`src/rtl/mc_control_unit_if.sv`:
```
`default_nettype none
// ============================================================================
// Module      : mc_control_unit_if
// Description : Decoded-instruction inputs and datapath control outputs of
//               the multicycle control unit.
// Revision    : 1.0 - initial release
// ============================================================================
interface mc_control_unit_if;
    logic [5:0] OPCODE;
    logic [5:0] FUNCT;
    logic       ZERO;
    logic       OVERFLOW;
    logic       mult_end;

    logic       PC_w;
    logic       EPC_w;
    logic       MEM_w;
    logic       IR_w;
    logic       ALUOut_w;
    logic       RB_w;
    logic       AB_w;
    logic       MEM_DATA_REG_w;
    logic       mult_control;

    logic [1:0] M_PC;
    logic [1:0] M_MEM;
    logic [1:0] M_ALUSrcA;
    logic [1:0] M_ALUSrcB;
    logic [1:0] M_WREG;
    logic [1:0] M_WDATA;
    logic [1:0] M_EXC;
    logic [3:0] ALUOp;
    logic [1:0] LS_control;
    logic [1:0] SS_control;
    logic [5:0] state_dbg;

    modport master (
        input  OPCODE, FUNCT, ZERO, OVERFLOW, mult_end,
        output PC_w, EPC_w, MEM_w, IR_w, ALUOut_w, RB_w, AB_w, MEM_DATA_REG_w,
               mult_control, M_PC, M_MEM, M_ALUSrcA, M_ALUSrcB, M_WREG,
               M_WDATA, M_EXC, ALUOp, LS_control, SS_control, state_dbg
    );

    modport slave (
        output OPCODE, FUNCT, ZERO, OVERFLOW, mult_end,
        input  PC_w, EPC_w, MEM_w, IR_w, ALUOut_w, RB_w, AB_w, MEM_DATA_REG_w,
               mult_control, M_PC, M_MEM, M_ALUSrcA, M_ALUSrcB, M_WREG,
               M_WDATA, M_EXC, ALUOp, LS_control, SS_control, state_dbg
    );
endinterface
`default_nettype wire

```
`src/rtl/mc_control_unit.sv`:
```
`default_nettype none
// ============================================================================
// Module      : mc_control_unit
// Description : Multicycle MIPS-subset control FSM: fetch, decode, execute,
//               memory, writeback and the exception sequence.
// Revision    : 1.0 - initial release
// ============================================================================
module mc_control_unit (
    input  wire logic          clk,
    input  wire logic          reset,
    mc_control_unit_if.master  bus
);

    localparam logic [5:0] c_st_reset = 6'd0;
    localparam logic [5:0] c_st_f0    = 6'd1;
    localparam logic [5:0] c_st_f1    = 6'd2;
    localparam logic [5:0] c_st_f2    = 6'd3;
    localparam logic [5:0] c_st_d     = 6'd4;
    localparam logic [5:0] c_st_ex    = 6'd5;
    localparam logic [5:0] c_st_wb    = 6'd6;
    localparam logic [5:0] c_st_ac    = 6'd7;
    localparam logic [5:0] c_st_m0    = 6'd8;
    localparam logic [5:0] c_st_m1    = 6'd9;
    localparam logic [5:0] c_st_m2    = 6'd10;
    localparam logic [5:0] c_st_lwb   = 6'd11;
    localparam logic [5:0] c_st_sw    = 6'd12;
    localparam logic [5:0] c_st_br    = 6'd13;
    localparam logic [5:0] c_st_j     = 6'd14;
    localparam logic [5:0] c_st_jal0  = 6'd15;
    localparam logic [5:0] c_st_jal1  = 6'd16;
    localparam logic [5:0] c_st_jr    = 6'd17;
    localparam logic [5:0] c_st_ms    = 6'd18;
    localparam logic [5:0] c_st_mw    = 6'd19;
    localparam logic [5:0] c_st_exc0  = 6'd20;
    localparam logic [5:0] c_st_exc1  = 6'd21;
    localparam logic [5:0] c_st_exc2  = 6'd22;
    localparam logic [5:0] c_st_exc3  = 6'd23;

    localparam logic [5:0] c_opc_rtype = 6'h00;
    localparam logic [5:0] c_opc_j     = 6'h02;
    localparam logic [5:0] c_opc_jal   = 6'h03;
    localparam logic [5:0] c_opc_beq   = 6'h04;
    localparam logic [5:0] c_opc_bne   = 6'h05;
    localparam logic [5:0] c_opc_addi  = 6'h08;
    localparam logic [5:0] c_opc_lw    = 6'h23;
    localparam logic [5:0] c_opc_sw    = 6'h2B;

    localparam logic [5:0] c_fn_jr     = 6'h08;
    localparam logic [5:0] c_fn_mfhi   = 6'h10;
    localparam logic [5:0] c_fn_mflo   = 6'h12;
    localparam logic [5:0] c_fn_mult   = 6'h18;
    localparam logic [5:0] c_fn_add    = 6'h20;
    localparam logic [5:0] c_fn_sub    = 6'h22;
    localparam logic [5:0] c_fn_and    = 6'h24;

    localparam logic [2:0] c_op_add    = 3'd0;
    localparam logic [2:0] c_op_sub    = 3'd1;
    localparam logic [2:0] c_op_and    = 3'd2;
    localparam logic [2:0] c_op_addi   = 3'd3;
    localparam logic [2:0] c_op_mfhi   = 3'd4;
    localparam logic [2:0] c_op_mflo   = 3'd5;
    localparam logic [2:0] c_op_lw     = 3'd6;
    localparam logic [2:0] c_op_sw     = 3'd7;

    localparam logic [3:0] c_alu_pass  = 4'b0000;
    localparam logic [3:0] c_alu_add   = 4'b0001;
    localparam logic [3:0] c_alu_sub   = 4'b0010;
    localparam logic [3:0] c_alu_and   = 4'b0011;

    localparam logic [1:0] c_exc_opcode   = 2'd0;
    localparam logic [1:0] c_exc_overflow = 2'd1;

    logic [5:0] r_state;
    logic [2:0] r_op;
    logic [1:0] r_exc;
    logic [5:0] w_disp_state;
    logic [2:0] w_disp_op;

    // Decode-stage dispatch; anything unrecognised falls through to EXC0.
    always_comb begin
        w_disp_state = c_st_exc0;
        w_disp_op    = c_op_add;
        case (bus.OPCODE)
            c_opc_rtype:
                case (bus.FUNCT)
                    c_fn_add:  begin w_disp_state = c_st_ex; w_disp_op = c_op_add;  end
                    c_fn_sub:  begin w_disp_state = c_st_ex; w_disp_op = c_op_sub;  end
                    c_fn_and:  begin w_disp_state = c_st_ex; w_disp_op = c_op_and;  end
                    c_fn_jr:   w_disp_state = c_st_jr;
                    c_fn_mult: w_disp_state = c_st_ms;
                    c_fn_mfhi: begin w_disp_state = c_st_wb; w_disp_op = c_op_mfhi; end
                    c_fn_mflo: begin w_disp_state = c_st_wb; w_disp_op = c_op_mflo; end
                    default:   ;
                endcase
            c_opc_addi: begin w_disp_state = c_st_ex; w_disp_op = c_op_addi; end
            c_opc_lw:   begin w_disp_state = c_st_ac; w_disp_op = c_op_lw;   end
            c_opc_sw:   begin w_disp_state = c_st_ac; w_disp_op = c_op_sw;   end
            c_opc_beq,
            c_opc_bne:  w_disp_state = c_st_br;
            c_opc_j:    w_disp_state = c_st_j;
            c_opc_jal:  w_disp_state = c_st_jal0;
            default:    ;
        endcase
    end

    always_ff @(posedge clk) begin
        if (reset) begin
            r_state <= c_st_reset;
            r_op    <= c_op_add;
            r_exc   <= c_exc_opcode;
        end else begin
            case (r_state)
                c_st_reset: r_state <= c_st_f0;
                c_st_f0:    r_state <= c_st_f1;
                c_st_f1:    r_state <= c_st_f2;
                c_st_f2:    r_state <= c_st_d;
                c_st_d: begin
                    r_state <= w_disp_state;
                    r_op    <= w_disp_op;
                    r_exc   <= c_exc_opcode;
                end
                c_st_ex: begin
                    // and never overflows; add/sub/addi trap before writeback
                    if (bus.OVERFLOW && (r_op != c_op_and)) begin
                        r_state <= c_st_exc0;
                        r_exc   <= c_exc_overflow;
                    end else begin
                        r_state <= c_st_wb;
                    end
                end
                c_st_ac:    r_state <= (r_op == c_op_lw) ? c_st_m0 : c_st_sw;
                c_st_m0:    r_state <= c_st_m1;
                c_st_m1:    r_state <= c_st_m2;
                c_st_m2:    r_state <= c_st_lwb;
                c_st_jal0:  r_state <= c_st_jal1;
                c_st_ms:    r_state <= c_st_mw;
                c_st_mw:    r_state <= bus.mult_end ? c_st_f0 : c_st_mw;
                c_st_exc0:  r_state <= c_st_exc1;
                c_st_exc1:  r_state <= c_st_exc2;
                c_st_exc2:  r_state <= c_st_exc3;
                c_st_wb, c_st_lwb, c_st_sw, c_st_br, c_st_j,
                c_st_jal1, c_st_jr, c_st_exc3:
                            r_state <= c_st_f0;
                default:    r_state <= c_st_reset;
            endcase
        end
    end

    assign bus.state_dbg = r_state;

    always_comb begin
        bus.PC_w           = 1'b0;
        bus.EPC_w          = 1'b0;
        bus.MEM_w          = 1'b0;
        bus.IR_w           = 1'b0;
        bus.ALUOut_w       = 1'b0;
        bus.RB_w           = 1'b0;
        bus.AB_w           = 1'b0;
        bus.MEM_DATA_REG_w = 1'b0;
        bus.mult_control   = 1'b0;
        bus.M_PC           = 2'd0;
        bus.M_MEM          = 2'd0;
        bus.M_ALUSrcA      = 2'd0;
        bus.M_ALUSrcB      = 2'd0;
        bus.M_WREG         = 2'd0;
        bus.M_WDATA        = 2'd0;
        bus.M_EXC          = 2'd0;
        bus.ALUOp          = c_alu_pass;
        bus.LS_control     = 2'd0;
        bus.SS_control     = 2'd0;
        case (r_state)
            c_st_f2: begin
                bus.IR_w = 1'b1; bus.M_ALUSrcB = 2'd1; bus.ALUOp = c_alu_add; bus.PC_w = 1'b1;
            end
            c_st_d: begin
                bus.AB_w = 1'b1; bus.M_ALUSrcB = 2'd3; bus.ALUOp = c_alu_add; bus.ALUOut_w = 1'b1;
            end
            c_st_ex: begin
                bus.M_ALUSrcA = 2'd1;
                bus.M_ALUSrcB = (r_op == c_op_addi) ? 2'd2 : 2'd0;
                bus.ALUOut_w  = 1'b1;
                case (r_op)
                    c_op_sub: bus.ALUOp = c_alu_sub;
                    c_op_and: bus.ALUOp = c_alu_and;
                    default:  bus.ALUOp = c_alu_add;
                endcase
            end
            c_st_wb: begin
                bus.RB_w   = 1'b1;
                bus.M_WREG = (r_op == c_op_addi) ? 2'd0 : 2'd1;
                case (r_op)
                    c_op_mfhi: bus.M_WDATA = 2'd2;
                    c_op_mflo: bus.M_WDATA = 2'd3;
                    default:   bus.M_WDATA = 2'd0;
                endcase
            end
            c_st_ac: begin
                bus.M_ALUSrcA = 2'd1; bus.M_ALUSrcB = 2'd2; bus.ALUOp = c_alu_add; bus.ALUOut_w = 1'b1;
            end
            c_st_m0:  bus.M_MEM = 2'd1;
            c_st_m2:  bus.MEM_DATA_REG_w = 1'b1;
            c_st_lwb: begin
                bus.RB_w = 1'b1; bus.M_WDATA = 2'd1;
            end
            c_st_sw: begin
                bus.M_MEM = 2'd1; bus.MEM_w = 1'b1;
            end
            c_st_br: begin
                bus.M_ALUSrcA = 2'd1; bus.ALUOp = c_alu_sub; bus.M_PC = 2'd1;
                // bne is the odd opcode: take the branch when operands differ
                bus.PC_w = bus.OPCODE[0] ? ~bus.ZERO : bus.ZERO;
            end
            c_st_j: begin
                bus.M_PC = 2'd2; bus.PC_w = 1'b1;
            end
            c_st_jal0: bus.ALUOut_w = 1'b1;
            c_st_jal1: begin
                bus.RB_w = 1'b1; bus.M_WREG = 2'd2; bus.M_PC = 2'd2; bus.PC_w = 1'b1;
            end
            c_st_jr: begin
                bus.M_ALUSrcA = 2'd1; bus.PC_w = 1'b1;
            end
            c_st_ms: bus.mult_control = 1'b1;
            c_st_exc0: begin
                bus.M_ALUSrcB = 2'd1; bus.ALUOp = c_alu_sub; bus.ALUOut_w = 1'b1; bus.M_EXC = r_exc;
            end
            c_st_exc1: begin
                bus.EPC_w = 1'b1; bus.M_MEM = 2'd3; bus.M_EXC = r_exc;
            end
            c_st_exc2: begin
                bus.M_MEM = 2'd3; bus.M_EXC = r_exc;
            end
            c_st_exc3: begin
                bus.M_ALUSrcA = 2'd2; bus.PC_w = 1'b1; bus.M_EXC = r_exc;
            end
            default: ;
        endcase
    end

endmodule
`default_nettype wire

```
`src/flat_wrapper.sv`:
```
// flat-port wrapper written by rule: the top's interface ports become plain ports
module mc_control_unit_flat 
  (clk, reset, bus_OPCODE, bus_FUNCT, bus_ZERO, bus_OVERFLOW, bus_mult_end, bus_PC_w, bus_EPC_w, bus_MEM_w, bus_IR_w, bus_ALUOut_w, bus_RB_w, bus_AB_w, bus_MEM_DATA_REG_w, bus_mult_control, bus_M_PC, bus_M_MEM, bus_M_ALUSrcA, bus_M_ALUSrcB, bus_M_WREG, bus_M_WDATA, bus_M_EXC, bus_ALUOp, bus_LS_control, bus_SS_control, bus_state_dbg);
  mc_control_unit_if bus_i ();
  input  wire logic clk;
  input  wire logic reset;
  input wire logic [$bits(bus_i.OPCODE)-1:0] bus_OPCODE;
  input wire logic [$bits(bus_i.FUNCT)-1:0] bus_FUNCT;
  input wire logic [$bits(bus_i.ZERO)-1:0] bus_ZERO;
  input wire logic [$bits(bus_i.OVERFLOW)-1:0] bus_OVERFLOW;
  input wire logic [$bits(bus_i.mult_end)-1:0] bus_mult_end;
  output wire logic [$bits(bus_i.PC_w)-1:0] bus_PC_w;
  output wire logic [$bits(bus_i.EPC_w)-1:0] bus_EPC_w;
  output wire logic [$bits(bus_i.MEM_w)-1:0] bus_MEM_w;
  output wire logic [$bits(bus_i.IR_w)-1:0] bus_IR_w;
  output wire logic [$bits(bus_i.ALUOut_w)-1:0] bus_ALUOut_w;
  output wire logic [$bits(bus_i.RB_w)-1:0] bus_RB_w;
  output wire logic [$bits(bus_i.AB_w)-1:0] bus_AB_w;
  output wire logic [$bits(bus_i.MEM_DATA_REG_w)-1:0] bus_MEM_DATA_REG_w;
  output wire logic [$bits(bus_i.mult_control)-1:0] bus_mult_control;
  output wire logic [$bits(bus_i.M_PC)-1:0] bus_M_PC;
  output wire logic [$bits(bus_i.M_MEM)-1:0] bus_M_MEM;
  output wire logic [$bits(bus_i.M_ALUSrcA)-1:0] bus_M_ALUSrcA;
  output wire logic [$bits(bus_i.M_ALUSrcB)-1:0] bus_M_ALUSrcB;
  output wire logic [$bits(bus_i.M_WREG)-1:0] bus_M_WREG;
  output wire logic [$bits(bus_i.M_WDATA)-1:0] bus_M_WDATA;
  output wire logic [$bits(bus_i.M_EXC)-1:0] bus_M_EXC;
  output wire logic [$bits(bus_i.ALUOp)-1:0] bus_ALUOp;
  output wire logic [$bits(bus_i.LS_control)-1:0] bus_LS_control;
  output wire logic [$bits(bus_i.SS_control)-1:0] bus_SS_control;
  output wire logic [$bits(bus_i.state_dbg)-1:0] bus_state_dbg;
  assign bus_i.OPCODE = bus_OPCODE;
  assign bus_i.FUNCT = bus_FUNCT;
  assign bus_i.ZERO = bus_ZERO;
  assign bus_i.OVERFLOW = bus_OVERFLOW;
  assign bus_i.mult_end = bus_mult_end;
  assign bus_PC_w = bus_i.PC_w;
  assign bus_EPC_w = bus_i.EPC_w;
  assign bus_MEM_w = bus_i.MEM_w;
  assign bus_IR_w = bus_i.IR_w;
  assign bus_ALUOut_w = bus_i.ALUOut_w;
  assign bus_RB_w = bus_i.RB_w;
  assign bus_AB_w = bus_i.AB_w;
  assign bus_MEM_DATA_REG_w = bus_i.MEM_DATA_REG_w;
  assign bus_mult_control = bus_i.mult_control;
  assign bus_M_PC = bus_i.M_PC;
  assign bus_M_MEM = bus_i.M_MEM;
  assign bus_M_ALUSrcA = bus_i.M_ALUSrcA;
  assign bus_M_ALUSrcB = bus_i.M_ALUSrcB;
  assign bus_M_WREG = bus_i.M_WREG;
  assign bus_M_WDATA = bus_i.M_WDATA;
  assign bus_M_EXC = bus_i.M_EXC;
  assign bus_ALUOp = bus_i.ALUOp;
  assign bus_LS_control = bus_i.LS_control;
  assign bus_SS_control = bus_i.SS_control;
  assign bus_state_dbg = bus_i.state_dbg;
  mc_control_unit u_core (.clk(clk), .reset(reset), .bus(bus_i));
endmodule
```
`config.mk`:
```
export PLATFORM = ihp-sg13g2
export DESIGN_NAME = mc_control_unit_flat
export DESIGN_NICKNAME = d
export VERILOG_FILES = /design/src/rtl/mc_control_unit_if.sv /design/src/rtl/mc_control_unit.sv /design/src/flat_wrapper.sv
export SDC_FILE = /design/constraint.sdc
export NUM_CORES = 1
export LEC_CHECK = 0
export BUFFER_PORTS_ARGS = -buffer_cell sg13g2_buf_1
export CORE_MARGIN = 20
export CORE_UTILIZATION = 30
export DETAILED_ROUTE_END_ITERATION = 8
export SLEW_MARGIN = 20
export SYNTH_ARGS = -nofsm -noshare
export SYNTH_HDL_FRONTEND = slang
export SYNTH_SLANG_ARGS = --single-unit
export TNS_END_PERCENT = 30
```
`constraint.sdc`:
```
create_clock -name clk -period 1.25 [get_ports clk]
set_input_delay 0.3125 -clock clk [delete_from_list [all_inputs] [get_ports clk]]
set_output_delay 0.3125 -clock clk [all_outputs]
set_load 0.05 [all_outputs]
```
== After elaboration in Yosys (flattened, before gate mapping) ==
Index checks and enable logic that the tools add are counted.

* Reduce and logical (&&, ||, !) cells: 21
* Bitwise operators: 1
* Add/subtract/negate cells: 0
* Mux-type cells: 32
* Divide/modulo/power cells: 0
* Shifts and indexed selects: 0
* Eq/ne operators: 45
* Order comparisons: 0
* $mul: 0

{| class="wikitable"
|+ Operators with widths
! kind !! number
|-
| 6-bit case mux with 16 select lines || 1
|-
| 6-bit by 5-bit == test with 1-bit output, second input constant || 11
|-
| 6-bit by 4-bit == test with 1-bit output, second input constant || 10
|-
| 6-bit by 3-bit == test with 1-bit output, second input constant || 6
|-
| 6-bit case mux with 6 select lines || 1
|-
| 2-bit case mux with 2 select lines || 8
|-
| 6-bit == test, second input constant || 5
|-
| 6-bit by 2-bit == test with 1-bit output, second input constant || 4
|-
| 3-bit case mux with 4 select lines || 2
|-
| 5-bit case mux with 4 select lines || 1
|-
| 2-bit OR reduction || 8
|-
| 6-bit logical NOT || 2
|-
| 4-bit case mux with 3 select lines || 1
|-
| 1-bit two-way mux || 10
|-
| 5-bit two-way mux || 2
|-
| 5-bit OR reduction || 2
|-
| 3-bit == test, second input constant || 3
|-
| 3-bit OR reduction || 3
|-
| 9-bit OR reduction || 1
|-
| 2-bit case mux with 4 select lines || 1
|-
| 4-bit OR reduction || 2
|-
| 3-bit by 2-bit == test with 1-bit output, second input constant || 2
|-
| 6-bit by 1-bit == test with 1-bit output, second input constant || 1
|-
| 2-bit two-way mux || 3
|-
| other kinds (9) || 9
|}

* Memory bits (writable): 0
* Output and inout port bits: 37
* Bits in latches: 0
* Memory bits (read-only): 0
* Memories kept: 0
* Word-level logic and storage cells: 102
* Register bits: 11

== Logic depth before layout (Yosys ltp) ==
Gate-level depths: netlist (run 1).

* Word-level depth: 5
* Depth in mapped cells: 7
* Mapped depth without buffers: 6

== Worst setup path before layout (run 1) ==
Ideal clock, no wire load.

* Path type: register -> output
* Start: reg u_core.r_state[1], in the netlist u_core.bus.state_dbg[1]
* End: out bus_M_WDATA[0]
* Arrival: 1.665 ns
* Setup slack: -0.728 ns
* Cell stages (with the launch flop): 7
* Path through: dfrbpq_1 > buf_8 > nor2b_1 > nand3_1 > nor3_1 > a22oi_1 > inv_1

* Cells in the longest elaborated chain, start to end: 2

{| class="wikitable"
|+ RTL lines
! item !! line !! source
|-
| start: declaration || mc_control_unit.sv:73 || <nowiki>logic [5:0] r_state;</nowiki>
|-
| start signal: assignment || mc_control_unit.sv:108 || <nowiki>r_state <= c_st_reset;</nowiki>
|-
| start signal: assignment || mc_control_unit.sv:113 || <nowiki>c_st_reset: r_state <= c_st_f0;</nowiki>
|-
| start signal: assignment || mc_control_unit.sv:114 || <nowiki>c_st_f0: r_state <= c_st_f1;</nowiki>
|-
| 6-bit by 4-bit == test with 1-bit output / 6-bit by 3-bit == test with 1-bit output (equally long branches) || mc_control_unit.sv:171 || <nowiki>case (r_state)</nowiki>
|-
| 2-bit case mux with 2 select lines (*) || mc_control_unit.sv:171 ||
|-
| end: declaration || flat_wrapper.sv:26 || <nowiki>output wire logic [$bits(bus_i.M_WDATA)-1:0] bus_M_WDATA;</nowiki>
|}

Every way passes the cells marked *; elsewhere a longest branch is shown, timed or not.

== Final worst setup path (run 1) ==
* Start: reg u_core.r_state[0], in the netlist u_core.bus.state_dbg[0]
* End: out bus_PC_w

* Cells in the longest elaborated chain, start to end: 3

{| class="wikitable"
|+ RTL lines
! item !! line !! source
|-
| 6-bit by 4-bit == test with 1-bit output, or another cell as far along || mc_control_unit.sv:171 ||
|-
| 5-bit OR reduction (no source line) || -- ||
|-
| 1-bit case mux with 2 select lines (*) || mc_control_unit.sv:171 ||
|-
| end: declaration || flat_wrapper.sv:12 || <nowiki>output wire logic [$bits(bus_i.PC_w)-1:0] bus_PC_w;</nowiki>
|}

Marks and branches as above.

==> results of run 1 <==
-- area by class of cell --
type,count,area (um2)
Fill cell,461,3630
Multi-Input combinational cell,172,1790
Timing Repair Buffer,89,1140
Sequential cell,9,452
Tie cell,17,123
Inverter,11,78.0
Clock buffer,3,43.5
Clock inverter,1,5.44
-- metal layers --
layer,up-vias,wire length (um),global-route usage
Metal1,900,-,-
Metal2,819,3530,0.141
Metal3,39,3190,0.0888
Metal4,0,174,0.00146
Metal5,-,0,0
-- synthesized netlist by cell type, types with 2 or more instances --
master	instances
and4_1	2
a21oi_1	21
xnor2_1	3
nor2b_1	9
dfrbpq_1	9
a22oi_1	7
inv_1	10
buf_2	2
buf_8	2
or2_1	6
nand2b_1	13
nand4_1	4
o21ai_1	14
nand3_1	8
a221oi_1	6
nor2_1	27
a21o_1	4
nor3_1	16
nand2_1	17
and3_1	2
buf_1	12
mux2_1	2
nand3b_1	3
and2_1	4
-- sequential cells by signal, indices dropped and copies added (netlist names) --
signal / count
u_core.bus.state_dbg: 5
u_core.r_op: 3
u_core.r_exc: 1
-- final timing paths --
path | from | end | slack, ns | cells past startpoint
worst max-delay path | u_core.bus.state_dbg[0] | bus_PC_w | -0.07 | 7
worst min-delay path | u_core.r_exc[0] | u_core.r_exc[0] | 0.31 | 2
worst max register to register | u_core.bus.state_dbg[1] | u_core.bus.state_dbg[1] | 0.19 | 7
worst min register to register | u_core.r_exc[0] | u_core.r_exc[0] | 0.31 | 2
-- placed cells by master (no fill, tap or decap), types with 2 or more instances in the layout --
| cell | n |
|---|---|
| buf_1 | 48 |
| xnor2_1 | 3 |
| nand4_1 | 4 |
| buf_2 | 11 |
| nor2_1 | 20 |
| nand2_1 | 14 |
| and4_1 | 2 |
| or2_1 | 4 |
| tiehi | 9 |
| a22oi_1 | 7 |
| a21o_1 | 4 |
| nor3_2 | 8 |
| nor3_1 | 8 |
| nor2b_1 | 6 |
| dfrbpq_2 | 6 |
| nand2b_2 | 3 |
| a21oi_2 | 6 |
| tielo | 8 |
| nand2b_1 | 10 |
| buf_4 | 5 |
| inv_1 | 6 |
| inv_2 | 4 |
| a221oi_1 | 6 |
| nand2_2 | 4 |
| mux2_1 | 2 |
| dfrbpq_1 | 3 |
| buf_8 | 28 |
| a21oi_1 | 15 |
| inv_4 | 2 |
| and2_1 | 4 |
| nand3b_1 | 3 |
| o21ai_1 | 14 |
| nor2b_2 | 3 |
| or2_2 | 2 |
| nand3_1 | 8 |
| nor2_2 | 8 |
-- critical path: cells and delay by family (launching register included) --
family / cells / cell delay, ns
AO/OA/AOI/OAI: 3 / 0.24
buffers and inverters: 2 / 0.20
AND/OR/NAND/NOR: 2 / 0.15
flip-flops: 1 / 0.24
-- per-stage QoR --
stage	cell area [um2]	TNS (ns)	std cells
floorplan	2520	-1.40	226
global placement	3270	0	284
detailed placement	3270	-0.118	284
CTS	3530	-0.265	298
global route	3630	-1.22	302
finish	3630	-0.231	302
-- power by group --
group,switching [uW],total [uW],internal [uW]
registers,57.1,532,475
clock network,64.1,155,90.3
logic,754,1320,562
-- cell families after synthesis --
kind of cell	Yosys count
other	2
flip-flops	9
AND/OR/NAND/NOR	114
buffers and inverters	28
AO/OA/AOI/OAI	52
multiplexers	2
XOR/XNOR	4
-- repair_timing --
| action | CTS | global route |
|---|---|---|
| setup buffers | 11 | 4 |
| pin swaps | 14 | 15 |
| hold endpoints to repair | 0 | 0 |
| resized for setup | 31 | 16 |
| endpoints found under the setup margin | 20 | 25 |
==> results_dict.tcl, run 1 <==
set metrics [dict create \
    nets 320 \
    grt_usage 0.0562 \
    overflow 0 \
    clkLatencyLatePin_ns 0.17 \
    vdd.ir_drop.worst_v 0.00473 \
    diodes 0 \
    clk_path_buf_depth 2 \
    dp_slack_ns -0.0556 \
    cts_tree "done" \
    drv.max_cap_violation_count 0 \
    drv_slew 0 \
    synth_top_area_cell "dfrbpq_1" \
    violations "negative setup slack" \
    ys.flop_type "dfrbpq_1" \
    crit_path_max_incr_delay_ns 0.24 \
    crit_fanout 7 \
    grt_first_pass_wirelength_mm 10.5 \
    htreeDepth 1 \
    drtIter0Drc 117 \
    drive_gt1_frac 0.305 \
    startpoint_type "flip-flop" \
    synth_comb_area_leader "simple AND/OR/NAND/NOR gates" \
    clock_skew_ns 0.00207 \
    synth_top_area_frac 0.190 \
    synth.area.top_cells "dfrbpq_1 (19%), nor2_1 (8.4%), a21oi_1 (8.2%), nor3_1 (6.3%), o21ai_1 (5.5%)" \
    ios 54 \
    syn_to_final_growth_pct 56.5 \
    drtPass1Iterations 4 \
    wl_per_cell_um 22.8 \
    endpoint_kind "output pin" \
    final_core_util 0.500 \
    cts_root_buffer "buf_4" \
    post-route-min-period_ns 1.32 \
    cts_made_buffers 3 \
    grt_pass1_vias 1693 \
    rows 22 \
    cpMostUsedCell "buf_8" \
    die_area_mm2 0.0164 \
    synth_seq_cells 9 \
    clock_sinks 9 \
    clk_pin_slew_ns 0.04 \
    crit_type "reg2out" \
    fmax_mhz 759 \
    yosys.area_share.xor_xnor 0.0250 \
    synth_cell_types 32 \
    postCtsHoldBufs 0 \
    vias 1758 \
    fin_crit_sh 1.05 \
    gp_congestion 0.528 \
    synth_seq_area_share 0.190 \
    yosysWarnings 1 \
    worstPathArrival_ns 1.00 \
    antenna_found_initial 0 \
    hpwlAfterDp_mm 5.66 \
    critical_path.slowest_cell "dfrbpq_2" \
    tap_cells 0 \
    synth_compound_area_frac 0.229 \
    required_ns 0.94 \
    start_util 0.319 \
    p_total_uw 2000 \
    syn-cell-area_mm2 0.00232 \
    synth_cells 211 \
    finalHoldViolCount 0 \
    core-area_mm2 0.00726 \
    worstHoldPathType "reg2reg" \
    synth-simple-area-share 0.434 \
    powerDensity_mw_per_mm2 552 \
    drv_fanout 0 \
    fin_ws_ns -0.0669 \
    synthMuxAreaShare 0.0156 \
    grt_max_degree 9 \
    max-slew-margin-rel 0.911 \
    status "complete, but fails checks" \
    die_w_um 128 \
    p_leak_uw 0.250 \
    worst_pin_slew_ns 0.223 \
    ant_nets 0 \
    drc_errors 0 \
    wl_mm 6.90 \
    avgSynthCellArea_um2 11.0 \
    hold-worst-slack_ns 0.312 \
    port_buffers 45 \
    rsz0062_at_grt "true" \
    dieHeight_um 128 \
    cp_cell_sequence "buf_8 > and2_1 > nor2_1 > a21oi_1 > a22oi_1 > a21oi_2 > buf_8" \
    vias_per_cell 5.82 \
    finalSetupViolations 9 \
]
Note: power is estimated with default switching activity, not from simulation.
==> run 2, diff against run 1 <==
- CORE_MARGIN: 20 -> 22
==> run 2 against run 1 <==
The flow still finishes with violations (negative setup slack). Clock power hardly changed. Via count is 1.0% higher. Sequential share of layout area is 0.13 points lower. Total power is 1.2% lower. Non-clock buffer count is 9 higher. Core utilization is 1.9 points lower. Critical path type unchanged.
==> results_dict.tcl, run 2 (synthesized netlist as in run 1, its figures left out) <==
set metrics [dict create \
    drtIter0Drc 126 \
    gp_congestion 0.552 \
    core-area_mm2 0.00764 \
    r2r_start "u_core.bus.state_dbg[3]" \
    p_leak_uw 0.267 \
    crit_fanout 6 \
    clock_skew_ns 0.000412 \
    wl_metal4_um 377 \
    rr_endpoint "u_core.bus.state_dbg[1]" \
    grt_max_degree 9 \
    status "complete, but fails checks" \
    mostFrequentLayoutCells "buf_1 (56), buf_8 (26), nor2_1 (18), buf_2 (15)" \
    drc_errors 0 \
    drv_slew 0 \
    clk_pin_slew_ns 0.04 \
    die_area_mm2 0.0174 \
    clkLatencyLatePin_ns 0.16 \
    endpoint_kind "output pin" \
    grtUsagemetal3 0.0826 \
    cts_root_buffer "buf_4" \
    clk_path_buf_depth 2 \
    start_util 0.304 \
    violations "negative setup slack" \
    drt-metal2-wl_mm 3.69 \
    syn_to_final_growth_pct 58.1 \
    grt_usage 0.0549 \
    htreeDepth 1 \
    post-route-min-period_ns 1.32 \
    fin_ws_ns -0.0685 \
    ant_nets 0 \
    clock_sinks 9 \
    largest_reg_flops 5 \
    cts_made_buffers 3 \
    worst_pin_slew_ns 0.272 \
    vdd.ir_drop.worst_v 0.00355 \
    p_total_uw 1980 \
    final_common_cell "buf_1" \
    postCtsHoldBufs 0 \
    startpoint_type "flip-flop" \
    dieHeight_um 132 \
    top_usage_layer "Metal2" \
    tap_cells 0 \
    stdcell_count 311 \
    worstHoldPathType "reg2reg" \
    required_ns 0.94 \
    powerDensity_mw_per_mm2 540 \
    fin_crit_sh 1.05 \
    nets 329 \
    die_w_um 132 \
    grt_pass1_vias 1716 \
    finalSetupViolations 14 \
    worstPathArrival_ns 1.01 \
    rows 23 \
    wl_mm 7.20 \
    max-slew-margin-rel 0.891 \
    reg2reg_depth 7 \
    fmax_mhz 758 \
    ios 54 \
    use_metal2 0.145 \
    overflow 0 \
    wl_per_cell_um 23.1 \
    startpoint "u_core.bus.state_dbg[1]" \
    port_buffers 45 \
    use_metal4 0 \
    rsz0062_at_grt "true" \
    wl_metal3_mm 3.13 \
    crit_type "reg2out" \
    drv_fanout 0 \
    place_inst 290 \
    drtPass1Iterations 4 \
    hold-worst-slack_ns 0.315 \
    vias 1776 \
    antenna_found_initial 0 \
    final_core_util 0.480 \
    drv.max_cap_violation_count 0 \
    drive_gt1_frac 0.305 \
    r2r_slack_ns 0.12 \
    diodes 0 \
    cts_tree "done" \
    vias_per_cell 5.71 \
    finalHoldViolCount 0 \
    hpwlAfterDp_mm 5.81 \
    critPathCapture "bus_M_WDATA[0]" \
    grt_first_pass_wirelength_mm 11.1 \
]
[run 2: cell count changes in the layout (fill, tap and decap cells not counted), moves of 2 or more]
| cell | previous run | this run |
|---|---|---|
| buf_1 | 48 | 56 |
| nor2_2 | 8 | 10 |
| buf_2 | 11 | 15 |
| buf_8 | 28 | 26 |
| nor2_1 | 20 | 18 |
[run 2: worst min path at each step]
stage | from | end | slack [ns] | cells after the start
global placement | u_core.r_exc[0] | u_core.r_exc[0] | 0.31 | 2
CTS | u_core.r_exc[0] | u_core.r_exc[0] | 0.33 | 2
global route | u_core.r_exc[0] | u_core.r_exc[0] | 0.35 | 2
detailed placement | u_core.r_exc[0] | u_core.r_exc[0] | 0.32 | 2
finish | u_core.r_exc[0] | u_core.r_exc[0] | 0.32 | 2
floorplan | u_core.r_exc[0] | u_core.r_exc[0] | 0.28 | 2
[run 2: layout make-up]
cell class                      count  area [um2]
Sequential cell                     9         452
Timing Repair Buffer               98        1170
Inverter                           11        78.0
Multi-Input combinational cell    172        1800
Fill cell                         500        3970
Clock buffer                        3        43.5
Tie cell                           17         123
Clock inverter                      1        5.44
[run 2: power breakdown]
group / total, uW / switching, uW / internal (uW)
logic: 1300 / 759 / 538
clock network: 152 / 61.9 / 90.2
registers: 530 / 54.6 / 475
[run 2: per-stage QoR]
stage	setup slack (ns)	setup TNS, ns	cell area (um2)
after floorplan	-0.284	-1.40	2520
after global placement	0.0108	0	3300
after detailed placement	0.00512	0	3300
after CTS	-0.0605	-0.380	3540
after global routing	-0.140	-1.50	3670
final	-0.0685	-0.358	3670
[run 2: repair_timing]
action,4_1_cts,5_1_grt
hold endpoints to repair,0,0
setup buffers,11,6
endpoints found under the setup margin,20,24
gates resized for setup,25,23
pin swaps,7,8
[run 2: worst max-delay path: stages (launching register included)]
cell and delay (ns):
dfrbpq_2 0.22, nor2b_2 0.13, nand3_1 0.12, nor3_2 0.12, a22oi_1 0.11, inv_2 0.05, buf_8 0.08
[run 2: layer usage]
layer,vias to the layer above,share of wire
Metal5,-,0
Metal4,0,0.052
Metal3,72,0.44
Metal2,785,0.51
Metal1,919,-
==> run 3, diff against run 2 <==
- clock period: 1.25 -> 1.4 ns (I/O delays scaled with it)
==> run 3 against run 2 <==
The flow now finishes without violations. Total power is 17% lower. Setup slack better by 0.079 ns. Critical path depth is the same. Largest cell class unchanged.
==> results_dict.tcl, run 3 (synthesized netlist as in run 1, its figures left out) <==
set metrics [dict create \
    status "finished, final reports clean" \
    core-area_mm2 0.00764 \
    drt-metal2-wl_mm 3.44 \
    gp_congestion 0.530 \
    drv_slew 0 \
    worstPathArrival_ns 1.04 \
    drv_fanout 0 \
    vdd.ir_drop.worst_v 0.00361 \
    grt_usage 0.0514 \
    dieHeight_um 132 \
    finalHoldViolCount 0 \
    worstHoldPathType "reg2reg" \
    diodes 0 \
    tap_cells 0 \
    port_buffers 45 \
    grt_max_degree 9 \
    final_common_cell "buf_1" \
    max-slew-margin-rel 0.887 \
    cts_tree "done" \
    reg2reg_depth 6 \
    ant_nets 0 \
    dp_slack_ns 0.0402 \
    fmax_mhz 720 \
    overflow 0 \
    worst_pin_slew_ns 0.284 \
    drc_errors 0 \
    wl_metal3_mm 2.81 \
    post-route-min-period_ns 1.39 \
    ff_latch_area_um2 450 \
    vias 1700 \
    cts_made_buffers 3 \
    grt_first_pass_wirelength_mm 10.3 \
    endpoint_kind "output pin" \
    vias_per_cell 5.84 \
    wl_per_cell_um 23.1 \
    hpwlAfterDp_mm 5.65 \
    largest_reg_flops 5 \
    startpoint_type "flip-flop" \
    drive_gt1_frac 0.230 \
    nets 309 \
    finalSetupViolations 0 \
    p_leak_uw 0.281 \
    cts_root_buffer "buf_4" \
    clk_pin_slew_ns 0.04 \
    fin_ws_ns 0.0105 \
    drtIter0Drc 140 \
    clk_path_buf_depth 2 \
    wl_metal4_um 456 \
    postCtsHoldBufs 0 \
    fin_crit_sh 0.992 \
    rows 23 \
    antenna_found_initial 0 \
    crit_fanout 8 \
    die_w_um 132 \
    start_util 0.304 \
    stdcell_count 291 \
    rsz0062_at_grt "true" \
    grt_pass1_vias 1643 \
    powerDensity_mw_per_mm2 485 \
    required_ns 1.05 \
    mostFrequentLayoutCells "buf_1 (47), buf_8 (23), nor2_1 (19), a21oi_1 (19), nand2_1 (16)" \
    hold_depth 2 \
    crit_type "reg2out" \
    place_inst 277 \
    multi_input_area_mm2 0.00173 \
    nFillCells 509 \
    ios 54 \
    syn_to_final_growth_pct 46.5 \
    hold-worst-slack_ns 0.322 \
    clkLatencyLatePin_ns 0.17 \
    wl_mm 6.71 \
    clock_sinks 9 \
    die_area_mm2 0.0174 \
    drtPass1Iterations 4 \
    htreeDepth 1 \
    clock_skew_ns 0.00166 \
    drv.max_cap_violation_count 0 \
]
==> run 3: cell type report <==
type | instances | share of cell area
tie cells | 17 | 0.0363
repair buffers | 78 | 0.288
clock inverters | 1 | 0.00160
clock buffers | 3 | 0.0128
flip-flops and latches | 9 | 0.132
multi-input cells | 172 | 0.509
inverters | 11 | 0.0203
==> run 3: critical path: stages (launching register included) <==
cell,delay (ns)
dfrbpq_2,0.22
nor2b_2,0.13
nand3_1,0.14
nor3_2,0.14
a22oi_1,0.11
inv_2,0.05
buf_8,0.09
==> run 3: metrics by stage <==
stage | cell area (um2) | total power [uW] | setup TNS (ns) | utilization
floorplan | 2490 | 1100 | -0.404 | -
global placement | 3190 | 1420 | 0 | 0.418
detailed placement | 3190 | 1420 | 0 | 0.418
CTS | 3300 | 1590 | -0.0354 | 0.432
global route | 3400 | 1750 | -0.408 | 0.445
finish | 3400 | 1650 | 0 | 0.445
==> run 3: what timing repair did <==
action | 4_1_cts | 5_1_grt
hold endpoints to repair | 0 | 0
setup buffers | 6 | 4
pin swaps | 3 | 7
resized for setup | 4 | 17
setup endpoints to repair | 7 | 19
==> run 3: per-layer routing <==
| metal | up-vias | global-route usage | part of all wire |
|---|---|---|---|
| Metal3 | 81 | 0.0741 | 0.42 |
| Metal2 | 742 | 0.139 | 0.51 |
| Metal5 | - | 0 | 0 |
| Metal4 | 0 | 0.00108 | 0.068 |
| Metal1 | 877 | - | - |
==> run 3: report_power, final <==
group	switching, uW	internal [uW]	total [uW]
Combinational	629	418	1050
Sequential	39.6	423	463
Clock	58.0	80.6	139
==> run 3: worst paths after layout <==
| kind | start | to | slack (ns) |
|---|---|---|---|
| setup reg to reg | u_core.bus.state_dbg[3] | u_core.bus.state_dbg[4] | 0.28 |
| hold reg to reg | u_core.r_exc[0] | u_core.r_exc[0] | 0.32 |
| hold / removal | u_core.r_exc[0] | u_core.r_exc[0] | 0.32 |
| setup / recovery | u_core.bus.state_dbg[1] | bus_M_WDATA[0] | 0.01 |
